### config.mk
export PLATFORM = ihp-sg13g2
export DESIGN_NAME = pic_int_sequencer
export DESIGN_NICKNAME = d
export VERILOG_FILES = /design/src/rtl/pic_int_sequencer_pkg.sv /design/src/rtl/pic_int_sequencer_priority_resolver.sv /design/src/rtl/pic_int_sequencer.sv
export SDC_FILE = /design/constraint.sdc
export NUM_CORES = 1
export LEC_CHECK = 0
export BUFFER_PORTS_ARGS = -buffer_cell sg13g2_buf_2
export CORE_MARGIN = 17
export CORE_UTILIZATION = 45
export CTS_CLUSTER_SIZE = 5
export DETAILED_ROUTE_END_ITERATION = 8
export GPL_TIMING_DRIVEN = 0
export HOLD_SLACK_MARGIN = 0.03
export SLEW_MARGIN = 40
export SYNTH_ARGS = -nofsm -noshare
export SYNTH_HDL_FRONTEND = slang
export SYNTH_HIERARCHICAL = 1
export SYNTH_SLANG_ARGS = --single-unit
### constraint.sdc
create_clock -name clk -period 3.8 [get_ports clk]
set_clock_uncertainty 0.1 [all_clocks]
set_input_delay 0.19 -clock clk [delete_from_list [all_inputs] [get_ports clk]]
set_output_delay 0.19 -clock clk [all_outputs]
set_load 0.02 [all_outputs]
### src/rtl/pic_int_sequencer_pkg.sv
// Shared types and helpers for the 8259 interrupt sequencer.
// Level indices are 3 bits wide; priority arithmetic wraps modulo 8.
package pic_pkg;
   localparam int NUM_IR = 8;
   localparam int LVL_W  = 3;
   localparam logic [LVL_W-1:0] SPURIOUS_LVL = 3'd7;

   typedef enum logic [1:0] {IDLE, PEND, ACK1, ACK2} state_t;

   function automatic logic [NUM_IR-1:0] onehot3to8(input logic [LVL_W-1:0] lvl);
      return 8'b0000_0001 << lvl;
   endfunction

   // 0 = highest priority under the given rotation.
   function automatic logic [LVL_W-1:0] prio_rank(input logic [LVL_W-1:0] lvl,
                                                  input logic [LVL_W-1:0] lowest_prio);
      return lvl - lowest_prio - 3'd1;
   endfunction
endpackage

### src/rtl/pic_int_sequencer_priority_resolver.sv
// Rotating priority encoder: finds the highest-priority set bit of vec, where
// level (lowest_prio+1) mod 8 ranks first. Purely combinational.
module pic_priority_resolver
   import pic_pkg::*;
(
   input  logic [NUM_IR-1:0] vec,
   input  logic [LVL_W-1:0]  lowest_prio,
   output logic              found,
   output logic [LVL_W-1:0]  lvl
);
   logic [LVL_W-1:0] idx;

   always_comb begin
      found = |vec;
      lvl   = '0;
      idx   = '0;
      // Walk from lowest to highest priority so the last hit is the winner.
      for (int i = NUM_IR - 1; i >= 0; i--) begin
         idx = lowest_prio + LVL_W'(i + 1);
         if (vec[idx]) lvl = idx;
      end
   end
endmodule

### src/rtl/pic_int_sequencer.sv
// 8259 control sequencer: resolves masked IRR against ISR, raises INT one clk
// after a winning request, runs the two-pulse INTA handshake and EOI/AEOI.
module pic_int_sequencer
   import pic_pkg::*;
(
   input  logic                clk,
   input  logic                rst,
   input  logic [NUM_IR-1:0]   irr_in,
   input  logic [NUM_IR-1:0]   imr,
   input  logic [4:0]          vector_base,
   input  logic                aeoi,
   input  logic                rotate_aeoi,
   input  logic                eoi_valid,
   input  logic                eoi_specific,
   input  logic [LVL_W-1:0]    eoi_level,
   input  logic                eoi_rotate,
   input  logic                inta_n,
   output logic                int_out,
   output logic [NUM_IR-1:0]   clear_irr,
   output logic [NUM_IR-1:0]   isr,
   output logic [7:0]          data_out,
   output logic                data_out_en
);
   state_t              state_q, state_d;
   logic                int_out_q, int_out_d;
   logic [NUM_IR-1:0]   clear_irr_q, clear_irr_d;
   logic [NUM_IR-1:0]   isr_q, isr_d;
   logic [7:0]          data_out_q, data_out_d;
   logic                data_out_en_q, data_out_en_d;
   logic [LVL_W-1:0]    lowest_prio_q, lowest_prio_d;
   logic [LVL_W-1:0]    lvl_q, lvl_d;
   logic                spur_q, spur_d;
   logic                inta_q;

   logic [NUM_IR-1:0]   eligible, eoi_mask;
   logic                req_found, isr_found, req_ok, fall, rise;
   logic [LVL_W-1:0]    req_lvl, isr_lvl;

   assign eligible = irr_in & ~imr;
   assign fall     = inta_q & ~inta_n;
   assign rise     = ~inta_q & inta_n;

   pic_priority_resolver u_req_res (
      .vec(eligible), .lowest_prio(lowest_prio_q), .found(req_found), .lvl(req_lvl)
   );

   pic_priority_resolver u_isr_res (
      .vec(isr_q), .lowest_prio(lowest_prio_q), .found(isr_found), .lvl(isr_lvl)
   );

   // Fully nested: a request must strictly outrank the top in-service level.
   assign req_ok = req_found &&
                   (!isr_found || (prio_rank(req_lvl, lowest_prio_q) < prio_rank(isr_lvl, lowest_prio_q)));

   always_comb begin
      state_d       = state_q;
      int_out_d     = int_out_q;
      clear_irr_d   = '0;
      data_out_d    = data_out_q;
      data_out_en_d = data_out_en_q;
      lowest_prio_d = lowest_prio_q;
      lvl_d         = lvl_q;
      spur_d        = spur_q;
      eoi_mask      = '0;

      if (eoi_valid) begin
         if (eoi_specific) begin
            eoi_mask = onehot3to8(eoi_level);
            if (eoi_rotate) lowest_prio_d = eoi_level;
         end else if (isr_found) begin
            eoi_mask = onehot3to8(isr_lvl);
            if (eoi_rotate) lowest_prio_d = isr_lvl;
         end
      end
      // EOI acts on the pre-update ISR; a same-cycle set below wins.
      isr_d = isr_q & ~eoi_mask;

      case (state_q)
         IDLE: begin
            int_out_d = 1'b0;
            if (req_ok) begin
               int_out_d = 1'b1;
               state_d   = PEND;
            end
         end
         PEND: begin
            if (fall) begin
               int_out_d = 1'b0;
               state_d   = ACK1;
               if (req_ok) begin
                  lvl_d       = req_lvl;
                  spur_d      = 1'b0;
                  isr_d       = isr_d | onehot3to8(req_lvl);
                  clear_irr_d = onehot3to8(req_lvl);
               end else begin
                  lvl_d  = SPURIOUS_LVL;
                  spur_d = 1'b1;
               end
            end else if (!req_ok) begin
               int_out_d = 1'b0;
               state_d   = IDLE;
            end
         end
         ACK1: begin
            if (fall) begin
               data_out_d    = {vector_base, lvl_q};
               data_out_en_d = 1'b1;
               state_d       = ACK2;
            end
         end
         ACK2: begin
            if (rise) begin
               data_out_d    = '0;
               data_out_en_d = 1'b0;
               state_d       = IDLE;
               if (aeoi && !spur_q) begin
                  isr_d = isr_d & ~onehot3to8(lvl_q);
                  if (rotate_aeoi) lowest_prio_d = lvl_q;
               end
            end
         end
         default: state_d = IDLE;
      endcase
   end

   always_ff @(posedge clk) begin
      if (!rst) begin
         state_q       <= IDLE;
         int_out_q     <= 1'b0;
         clear_irr_q   <= '0;
         isr_q         <= '0;
         data_out_q    <= '0;
         data_out_en_q <= 1'b0;
         lowest_prio_q <= 3'd7;
         lvl_q         <= '0;
         spur_q        <= 1'b0;
         inta_q        <= 1'b1;
      end else begin
         state_q       <= state_d;
         int_out_q     <= int_out_d;
         clear_irr_q   <= clear_irr_d;
         isr_q         <= isr_d;
         data_out_q    <= data_out_d;
         data_out_en_q <= data_out_en_d;
         lowest_prio_q <= lowest_prio_d;
         lvl_q         <= lvl_d;
         spur_q        <= spur_d;
         inta_q        <= inta_n;
      end
   end

   assign int_out     = int_out_q;
   assign clear_irr   = clear_irr_q;
   assign isr         = isr_q;
   assign data_out    = data_out_q;
   assign data_out_en = data_out_en_q;
endmodule

==> results of run 1 <==
[stage by stage]
stage	utilization	setup slack, ns	cells	hold WS [ns]
floorplan	-	1.41	595	0.187
global placement	0.515	0.809	651	0.192
detailed placement	0.534	0.322	693	0.196
CTS	0.544	0.286	706	0.0531
global route	0.544	0.0420	706	0.0501
finish	0.544	0.234	706	0.0676
[repair_timing]
action | 4_1_cts | 5_1_grt
resized for setup | 0 | 1
setup endpoints to repair | 0 | 7
hold buffers | 0 | 0
[synthesized netlist by cell type (6+ instances only)]
library cell / n
and2_1: 14
mux2_1: 39
nand4_1: 17
nor3_1: 15
nor2_1: 66
buf_8: 9
a21o_1: 6
inv_1: 30
a221oi_1: 13
o21ai_1: 67
a21oi_1: 37
or2_1: 7
nor2b_1: 35
nand2_1: 30
nand3_1: 17
buf_2: 13
dfrbpq_1: 36
nand2b_1: 21
a22oi_1: 26
mux4_1: 12
nand3b_1: 8
buf_1: 11
[kinds of logic (layout without fill, tap and decap cells)]
logic type | after synthesis | count (layout) | synth area share
AOI/OAI and AO/OA | 149 | 149 | 0.198
xor gates and xnor gates | 7 | 7 | 0.0135
buffers and inverters | 71 | 182 | 0.108
DFF | 36 | 36 | 0.235
muxes | 51 | 51 | 0.155
other | 1 | 36 | 0.000967
and+or+nand+nor | 245 | 245 | 0.289
[where the power goes]
| group | switching (µW) | internal (µW) |
|---|---|---|
| clock | 88.5 | 89.9 |
| combinational | 285 | 233 |
| sequential | 20.0 | 544 |
| total | 393 | 867 |
[layout make-up]
| cell class | instances | area, µm² | area share |
|---|---|---|---|
| flip-flops and latches | 36 | 1760 | 0.202 |
| repair buffers | 98 | 815 | 0.0933 |
| tie cells | 36 | 261 | 0.0299 |
| plain buffers | 41 | 650 | 0.0744 |
| clock inverters | 4 | 21.8 | 0.00249 |
| multi-input cells | 452 | 4930 | 0.564 |
| inverters | 30 | 163 | 0.0187 |
| clock buffers | 9 | 131 | 0.0150 |
[state kept, by name, indices dropped and copies added (netlist names)]
signal         flops
state_q            2
lvl_q              3
lowest_prio_q      3
data_out           8
isr                8
clear_irr          8
data_out_en        1
spur_q             1
inta_q             1
int_out            1
[per-layer routing]
metal | global-route usage | wire (µm)
Metal2 | 0.223 | 8990
Metal3 | 0.142 | 7660
Metal4 | 0.00172 | 834
Metal5 | 0 | 40
[worst max-delay path by stage]
stage | start | endpoint | slack [ns]
after floorplan | lowest_prio_q[1]$_SDFF_PN1_ | state_q[0]$_SDFFE_PN0P_ | 1.41
after global placement | lowest_prio_q[1]$_SDFF_PN1_ | state_q[0]$_SDFFE_PN0P_ | 0.81
after global routing | lowest_prio_q[1]$_SDFF_PN1_ | isr[6]$_SDFF_PN0_ | 0.04
final | lowest_prio_q[1]$_SDFF_PN1_ | isr[4]$_SDFF_PN0_ | 0.23
after detailed placement | lowest_prio_q[1]$_SDFF_PN1_ | state_q[0]$_SDFFE_PN0P_ | 0.32
after CTS | lowest_prio_q[1]$_SDFF_PN1_ | state_q[0]$_SDFFE_PN0P_ | 0.29
[critical path, stage by stage, from the launching register on]
cell and delay (ns):
dfrbpq_1 0.33, buf_16 0.14, buf_16 0.07, buf_1 0.22
buf_4 0.18, buf_1 0.21, buf_4 0.17, buf_1 0.19
nor2_1 0.08, nor2_1 0.07, nor3_1 0.04, a221oi_1 0.45
inv_1 0.22, nand4_1 0.08, nand4_1 0.22, nand2_1 0.09
o21ai_1 0.10, o21ai_1 0.16, buf_1 0.22, o21ai_1 0.11
==> metrics, run 1 <==
Endpoint, Worst Hold data_out[7]$_SDFFE_PN0P_; gr ovfl total 0; Max rail drop VDD 1830 µV; Antenna Nets Post-Route 0; Mean Syn Cell Area 13.4 µm²; num tapcells 0; largest net degree at the start of global routing 9; Synth Instances 560; IO Count 58; clock sink count 36; first-pass GRT wire length 28.2 mm; worst slew pin tran 0.535 ns; via count 4,649; most common cell after layout, fill and taps aside buf_2; most frequent cells in the layout buf_2, o21ai_1, nor2_1; share of layout cells above drive strength 1 0.144; dpl hpwl 14.2 mm; Setup TNS Final 0 ns; hold path cells 3; status finished clean; max-fanout violation count 0; period utilization 0.939; WP data arrival 3.56 ns; post-layout min period 3.57 ns; Mapped Area 7510 µm²; FF+latch count, synth 36; area grow syn2layout 16.3%; GPL Wtd Cong 0.522; leak pwr 0.497 µW; Critical Path Fanout Max 8; synth unique cells 34; Final Max Tran Viols 0; fin area 8730 µm²; Core Box Area 16,000 µm²; Worst-path clk slew 0.04 ns; die span in y 163 µm; r2r startpoint lowest_prio_q[1]$_SDFF_PN1_; hold wc startpoint vector_base[4]; data required time of the critical path 3.79 ns; initial drt markers 396; Crit Path Class flip-flop to flip-flop; initial antenna violation count 0; Primary FF master, synth dfrbpq_1; Setup crit start kind flip-flop; RSZ-0062 raised after global routing no; fmax 280 MHz; # fillers 953; vias in the first global route 4,581; Initial Util 0.468; CTS tree built; max-cap viol count 0; drt pass-1 iters 5; Die ar. 26,600 µm²; vias per std cell 6.58; Final nets 736; gr usage total 0.0892; Final Hold Viols 0; synth warn 5; drt wl/cell 24.8 µm; Port Buf Inserts 56; Setup Viol. Count Final 0; residual DRC count 0; CTS buffer count 9; die span in x 163 µm; sequential share of the synthesized area 0.235; worst-skew pair later-pin latency 0.22 ns; Routed WL 17.5 mm; Power Dens Cells 144 nW/µm²; post-CTS setup buffer count 0; Rows 33; share of the synthesized area in the top cell type 0.235; relative slew slack 0.786; worst min-delay path class input port to flip-flop; Critical Path Sink Type flip-flop; leading area contributor after synthesis dfrbpq_1; Overall Power 1260 µW; clk buf depth 2; H-tree Lvls 3; top post-synthesis cells by area dfrbpq_1, mux2_1, o21ai_1; Placed Area 8580 µm²; CTS Root Cell buf_4; reg2reg end isr[4]$_SDFF_PN0_; # diodes 0; worst reg-to-reg path cell count 19; Reg2Reg Setup Slack 0.23 ns
Note: power is estimated with default switching activity, not from simulation.
==> run 2: changes to the inputs <==
- CAP_MARGIN: unset -> 20
- clock period: 3.8 -> 4.5 ns (I/O delays scaled with it)
==> metrics, run 2 (same netlist as run 1, synthesis figures left out) <==
Final Hold Viols 0 (unchanged); Core Box Area 16,000 µm² (unchanged); drt wl/cell 24.8 µm (about the same); die span in y 163 µm (unchanged); worst slew pin tran 0.528 ns (-0.00771 ns); via count 4,688 (+0.84%); Antenna Nets Post-Route 0 (unchanged); dpl hpwl 14.2 mm (unchanged); Critical Path Fanout Max 8 (unchanged); CTS tree built; Power Dens Cells 122 nW/µm² (-16%); number of buffers and inverters on the critical path 9 (unchanged); Rows 33 (unchanged); CP max stage cell a221oi_1; H-tree Lvls 3 (unchanged); crit-path most repeated cell buf_1; most frequent cells in the layout buf_2, o21ai_1, nor2_1; placed insts 693 (unchanged); clk buf depth 2 (unchanged); gr usage total 0.0892 (unchanged); first-pass GRT wire length 28.2 mm (unchanged); Critical Path Sink Type flip-flop; Setup crit start kind flip-flop; Finished Layout Cells 706 (unchanged); fmax 281 MHz (+0.19%); # fillers 954 (+0.10%); RSZ-0062 raised after global routing no; initial drt markers 392 (-1.0%); hold_buf cts 0 (unchanged); Die ar. 26,600 µm² (unchanged); Worst-path clk slew 0.04 ns (about the same); relative slew slack 0.790 (+0.00307); leak pwr 0.497 µW (about the same); vias in the first global route 4,581 (unchanged); final core utilization 0.544 (about the same); most common cell after layout, fill and taps aside buf_2; Initial Util 0.468 (unchanged); largest net degree at the start of global routing 9 (unchanged); area grow syn2layout 16.2% (about the same); drt pass-1 iters 5 (unchanged); Routed WL 17.5 mm (about the same); die span in x 163 µm (unchanged); num tapcells 0 (unchanged); data required time of the critical path 4.49 ns (+0.70 ns); CTS buffer count 9 (unchanged); vias per std cell 6.64 (+0.84%); initial antenna violation count 0 (unchanged); Hold Slack 0.102 ns (+0.0345 ns); Setup Viol. Count Final 0 (unchanged); Port Buf Inserts 56 (unchanged); IO Count 58 (unchanged); CTS Root Cell buf_4; gr ovfl total 0 (unchanged); period utilization 0.791 (-0.148); WP data arrival 3.55 ns (about the same); post-layout min period 3.56 ns (-0.00679 ns); share of layout cells above drive strength 1 0.143 (-0.00142); Max rail drop VDD 1540 µV (-16%); max-fanout violation count 0 (unchanged); Overall Power 1060 µW (-16%); residual DRC count 0 (unchanged); Crit Path Class flip-flop to flip-flop; Final Max Tran Viols 0 (unchanged); status finished clean; # diodes 0 (unchanged); Final nets 736 (unchanged); worst-skew pair later-pin latency 0.22 ns (about the same); worst min-delay path class input port to flip-flop; max-cap viol count 0 (unchanged); Slowest Stage Delay on Critical Path 0.45 ns (about the same); post-CTS setup buffer count 0 (unchanged); CP Cell Sequence buf_16 -> buf_16 -> buf_1 -> buf_4 -> buf_1 -> buf_4 -> buf_1 -> nor2_1 -> nor2_1 -> nor3_1 -> a221oi_1 -> inv_1 -> nand4_1 -> nand4_1 -> nand2_1 -> o21ai_1 -> o21ai_1 -> buf_1 -> o21ai_1; clock sink count 36 (unchanged); Setup TNS Final 0 ns (unchanged); cell family with most CP delay buffers and inverters; post-cts sizing count 0 (unchanged); GPL Wtd Cong 0.522 (unchanged)
run 2: cell types whose count changed in the layout (fill, tap and decap cells not counted):
cell,delta
buf_1,+1
buf_2,-1
run 2: where the power goes:
part | switching (µW) | total (µW) | internal [µW]
Combinational | 240 | 437 | 197
Clock | 74.8 | 151 | 75.9
Sequential | 17.1 | 477 | 460
Total | 332 | 1060 | 732
run 2: cell type report:
| class | instances | area, µm² | share of cell area |
|---|---|---|---|
| Clock inverter | 4 | 21.8 | 0.00249 |
| Sequential cell | 36 | 1760 | 0.202 |
| Timing Repair Buffer | 98 | 813 | 0.0931 |
| Tie cell | 36 | 261 | 0.0299 |
| Inverter | 30 | 163 | 0.0187 |
| Multi-Input combinational cell | 452 | 4930 | 0.564 |
| Clock buffer | 9 | 131 | 0.0150 |
| Buffer | 41 | 650 | 0.0744 |
run 2: worst paths after layout:
kind	from	end	slack, ns	cells past startpoint
max	lowest_prio_q[1]$_SDFF_PN1_	isr[4]$_SDFF_PN0_	0.94	19
min	vector_base[4]	data_out[7]$_SDFFE_PN0P_	0.10	3
max reg2reg	lowest_prio_q[1]$_SDFF_PN1_	isr[4]$_SDFF_PN0_	0.94	19
min reg2reg	data_out[3]$_SDFFE_PN0P_	data_out[3]$_SDFFE_PN0P_	0.21	2
run 2: metal layers:
layer	vias to the layer above	global-route usage	share of wire	wire length (µm)
Metal5	-	0	0.00086	15
Metal4	2	0.00172	0.060	1060
Metal3	219	0.142	0.44	7690
Metal2	2175	0.223	0.50	8750
Metal1	2292	-	-	-
run 2: worst register-to-register path, stage by stage, from the launching register on:
cell and delay, ns:
dfrbpq_1 0.33, buf_16 0.14, buf_16 0.07, buf_1 0.22, buf_4 0.18, buf_1 0.21
buf_4 0.17, buf_1 0.19, nor2_1 0.08, nor2_1 0.07, nor3_1 0.04, a221oi_1 0.45
inv_1 0.22, nand4_1 0.08, nand4_1 0.22, nand2_1 0.09, o21ai_1 0.10, o21ai_1 0.16
buf_1 0.22, o21ai_1 0.11
run 2: stage by stage:
stage,area (µm²),worst slack [ns]
finish,8730,0.940
floorplan,7760,2.11
detailed placement,8580,1.02
global route,8730,0.653
global placement,8270,1.51
CTS,8730,0.986
==> run 3: changes to the inputs <==
- ABC_AREA: unset -> 1
- PLACE_DENSITY: unset -> 0.68
- clock period: 4.5 -> 3.2 ns (I/O delays scaled with it)
==> metrics, run 3 <==
status finished clean; leading area contributor after synthesis dfrbpq_1; vias in the first global route 3,649 (-20%); Final Max Tran Viols 0 (unchanged); CTS tree built; initial antenna violation count 0 (unchanged); gr usage total 0.0813 (-0.00789); Routed WL 13.2 mm (-25%); # diodes 0 (unchanged); die span in y 150 µm (-8.1%); footprint of the multi-input gates 3790 µm² (-23%); first-pass GRT wire length 21.5 mm (-24%); vias per std cell 5.58 (-16%); Initial Util 0.462 (-0.00618); share of layout cells above drive strength 1 0.175 (+0.0316); Rows 30 (-9.1%); WP data arrival 2.89 ns (-0.66 ns); relative slew slack 0.874 (+0.0843); dpl ws 0.130 ns (-0.892 ns); most frequent cell after synthesis nand2_1; max-fanout violation count 0 (unchanged); die span in x 150 µm (-8.1%); Mapped Area 6060 µm² (-19%); synth unique cells 30 (-12%); commonest cells in the netlist nand2_1, nor2_1, inv_1, nand3_1, dfrbpq_1; Die ar. 22,500 µm² (-15%); Crit Path Class flip-flop to flip-flop; synth warn 5 (unchanged); Critical Path Sink Type flip-flop; Final Hold Viols 0 (unchanged); worst slew pin tran 0.316 ns (-0.211 ns); Core Box Area 13,100 µm² (-18%); largest net degree at the start of global routing 9 (unchanged); leak pwr 0.389 µW (-22%); Synth Instances 535 (-4.5%); post-layout min period 2.91 ns (-0.652 ns); max-cap viol count 0 (unchanged); drt pass-1 iters 4 (-1); Worst-path clk slew 0.04 ns (about the same); RSZ-0062 raised after global routing no; via count 3,740 (-20%); area grow syn2layout 20.0%; drt wl/cell 19.6 µm (-21%); worst min-delay path class input port to flip-flop; num tapcells 0 (unchanged); Setup crit start kind flip-flop; # fillers 818 (-14%); fmax 344 MHz (+22%); Critical Path Fanout Max 8 (unchanged); sequential share of the synthesized area 0.291 (+0.0563); most common cell after layout, fill and taps aside nand2_1; fin worst setup slack 0.293 ns (-0.648 ns); gr ovfl total 0 (unchanged); Register Area 1770 µm² (+0.21%); data required time of the critical path 3.19 ns (-1.30 ns); Max rail drop VDD 2570 µV (+67%); worst-skew pair later-pin latency 0.22 ns (about the same); Port Buf Inserts 55 (-1.8%); Antenna Nets Post-Route 0 (unchanged); most frequent cells in the layout nand2_1, nor2_1, buf_2; Reg2Reg Setup Slack 0.29 ns (-0.65 ns); Setup Viol. Count Final 0 (unchanged); CTS buffer count 9 (unchanged); clk buf depth 2 (unchanged); initial drt markers 251 (-36%); GPL Wtd Cong 0.561 (+7.5%); CTS Root Cell buf_4; FF+latch count, synth 36 (unchanged); residual DRC count 0 (unchanged); period utilization 0.909 (+0.118); dpl hpwl 10.8 mm (-24%); clock sink count 36 (unchanged); share of the synthesized area in the top cell type 0.291 (+0.0563); Final nets 700 (-4.9%); top post-synthesis cells by area dfrbpq_1, nand2_1, nor2_1; Power Dens Cells 221 nW/µm² (+81%); Setup TNS Final 0 ns (unchanged); H-tree Lvls 3 (unchanged); Primary FF master, synth dfrbpq_1; Mean Syn Cell Area 11.3 µm² (-16%); IO Count 58 (unchanged)
-- run 3: cell count changes in the layout (fill, tap and decap cells not counted), moves of 12 or more --
| cell | before | now |
|---|---|---|
| nand2_1 | 30 | 149 |
| mux2_1 | 39 | 0 |
| o21ai_1 | 67 | 28 |
| buf_1 | 53 | 28 |
| nand2_2 | 0 | 21 |
| nand3_1 | 17 | 38 |
| nor2b_1 | 35 | 18 |
| a22oi_1 | 26 | 11 |
| and2_1 | 14 | 0 |
| inv_1 | 34 | 47 |
| buf_2 | 69 | 57 |
| mux4_1 | 12 | 0 |
| nand2b_1 | 21 | 9 |
-- run 3: kinds of logic after synthesis --
family,count (synthesis),synth area share
simple gates,343,0.465
xor+xnor,13,0.0311
compound gates,80,0.128
buf+inv,62,0.0827
flops,36,0.291
other cells,1,0.00120
-- run 3: per-layer routing --
| layer | vias up | routed length (µm) | global-route usage |
|---|---|---|---|
| Metal5 | - | 0 | 0 |
| Metal3 | 68 | 5940 | 0.132 |
| Metal4 | 0 | 343 | 0 |
| Metal1 | 2000 | - | - |
| Metal2 | 1672 | 6870 | 0.201 |
-- run 3: path summary, 6_finish.rpt --
path	start	end	depth (start not counted)
worst min-delay path	vector_base[1]	data_out[4]$_SDFFE_PN0P_	3
worst max register to register	lowest_prio_q[1]$_SDFF_PN1_	isr[0]$_SDFF_PN0_	25
worst min register to register	int_out$_SDFFE_PN0P_	int_out$_SDFFE_PN0P_	2
worst max-delay path	lowest_prio_q[1]$_SDFF_PN1_	isr[0]$_SDFF_PN0_	25
-- run 3: critical path: stages (launching register included) --
cell and delay, ns:
dfrbpq_2 0.25, buf_16 0.10, buf_1 0.17, xnor2_1 0.15, buf_1 0.19, nand2_1 0.09, nand2_2 0.06, nand2_2 0.06
nand2_2 0.05, nor2_2 0.04, o21ai_1 0.09, a21oi_1 0.08, o21ai_1 0.10, nand2_1 0.19, inv_2 0.10, nor2_2 0.05
a21oi_1 0.09, xnor2_1 0.10, nor2_1 0.08, nor2_1 0.05, nand2_2 0.06, nand2_2 0.06, nor2_2 0.13, nand2b_2 0.13
buf_4 0.11, o21ai_1 0.08
-- run 3: cell type report --
class,count,area share
multi-input cells,436,0.521
flip-flops and latches,36,0.243
repair buffers,87,0.110
inverters,49,0.0387
tie cells,36,0.0359
plain buffers,13,0.0302
clock buffers,9,0.0180
clock inverters,4,0.00299
-- run 3: where the power goes --
part	switching [µW]	internal, µW
Sequential	33.4	685
Combinational	426	250
Clock	103	107
-- run 3: what timing repair did --
action / CTS / global route
hold buffers: 6 / 0
endpoints found under the setup margin: 0 / 19
setup buffers: 0 / 9
resized for setup: 0 / 3
hold endpoints to repair: 6 / 0
-- run 3: metrics by stage --
step	utilization	total power [µW]	instances	instance area [µm²]	hold WS [ns]
after floorplan	-	1210	570	6310	0.157
after global placement	0.519	1360	625	6810	0.190
after detailed placement	0.529	1380	642	6930	0.198
after CTS	0.548	1600	661	7190	0.0334
after global routing	0.554	1720	670	7270	0.0342
final	0.554	1600	670	7270	0.0427
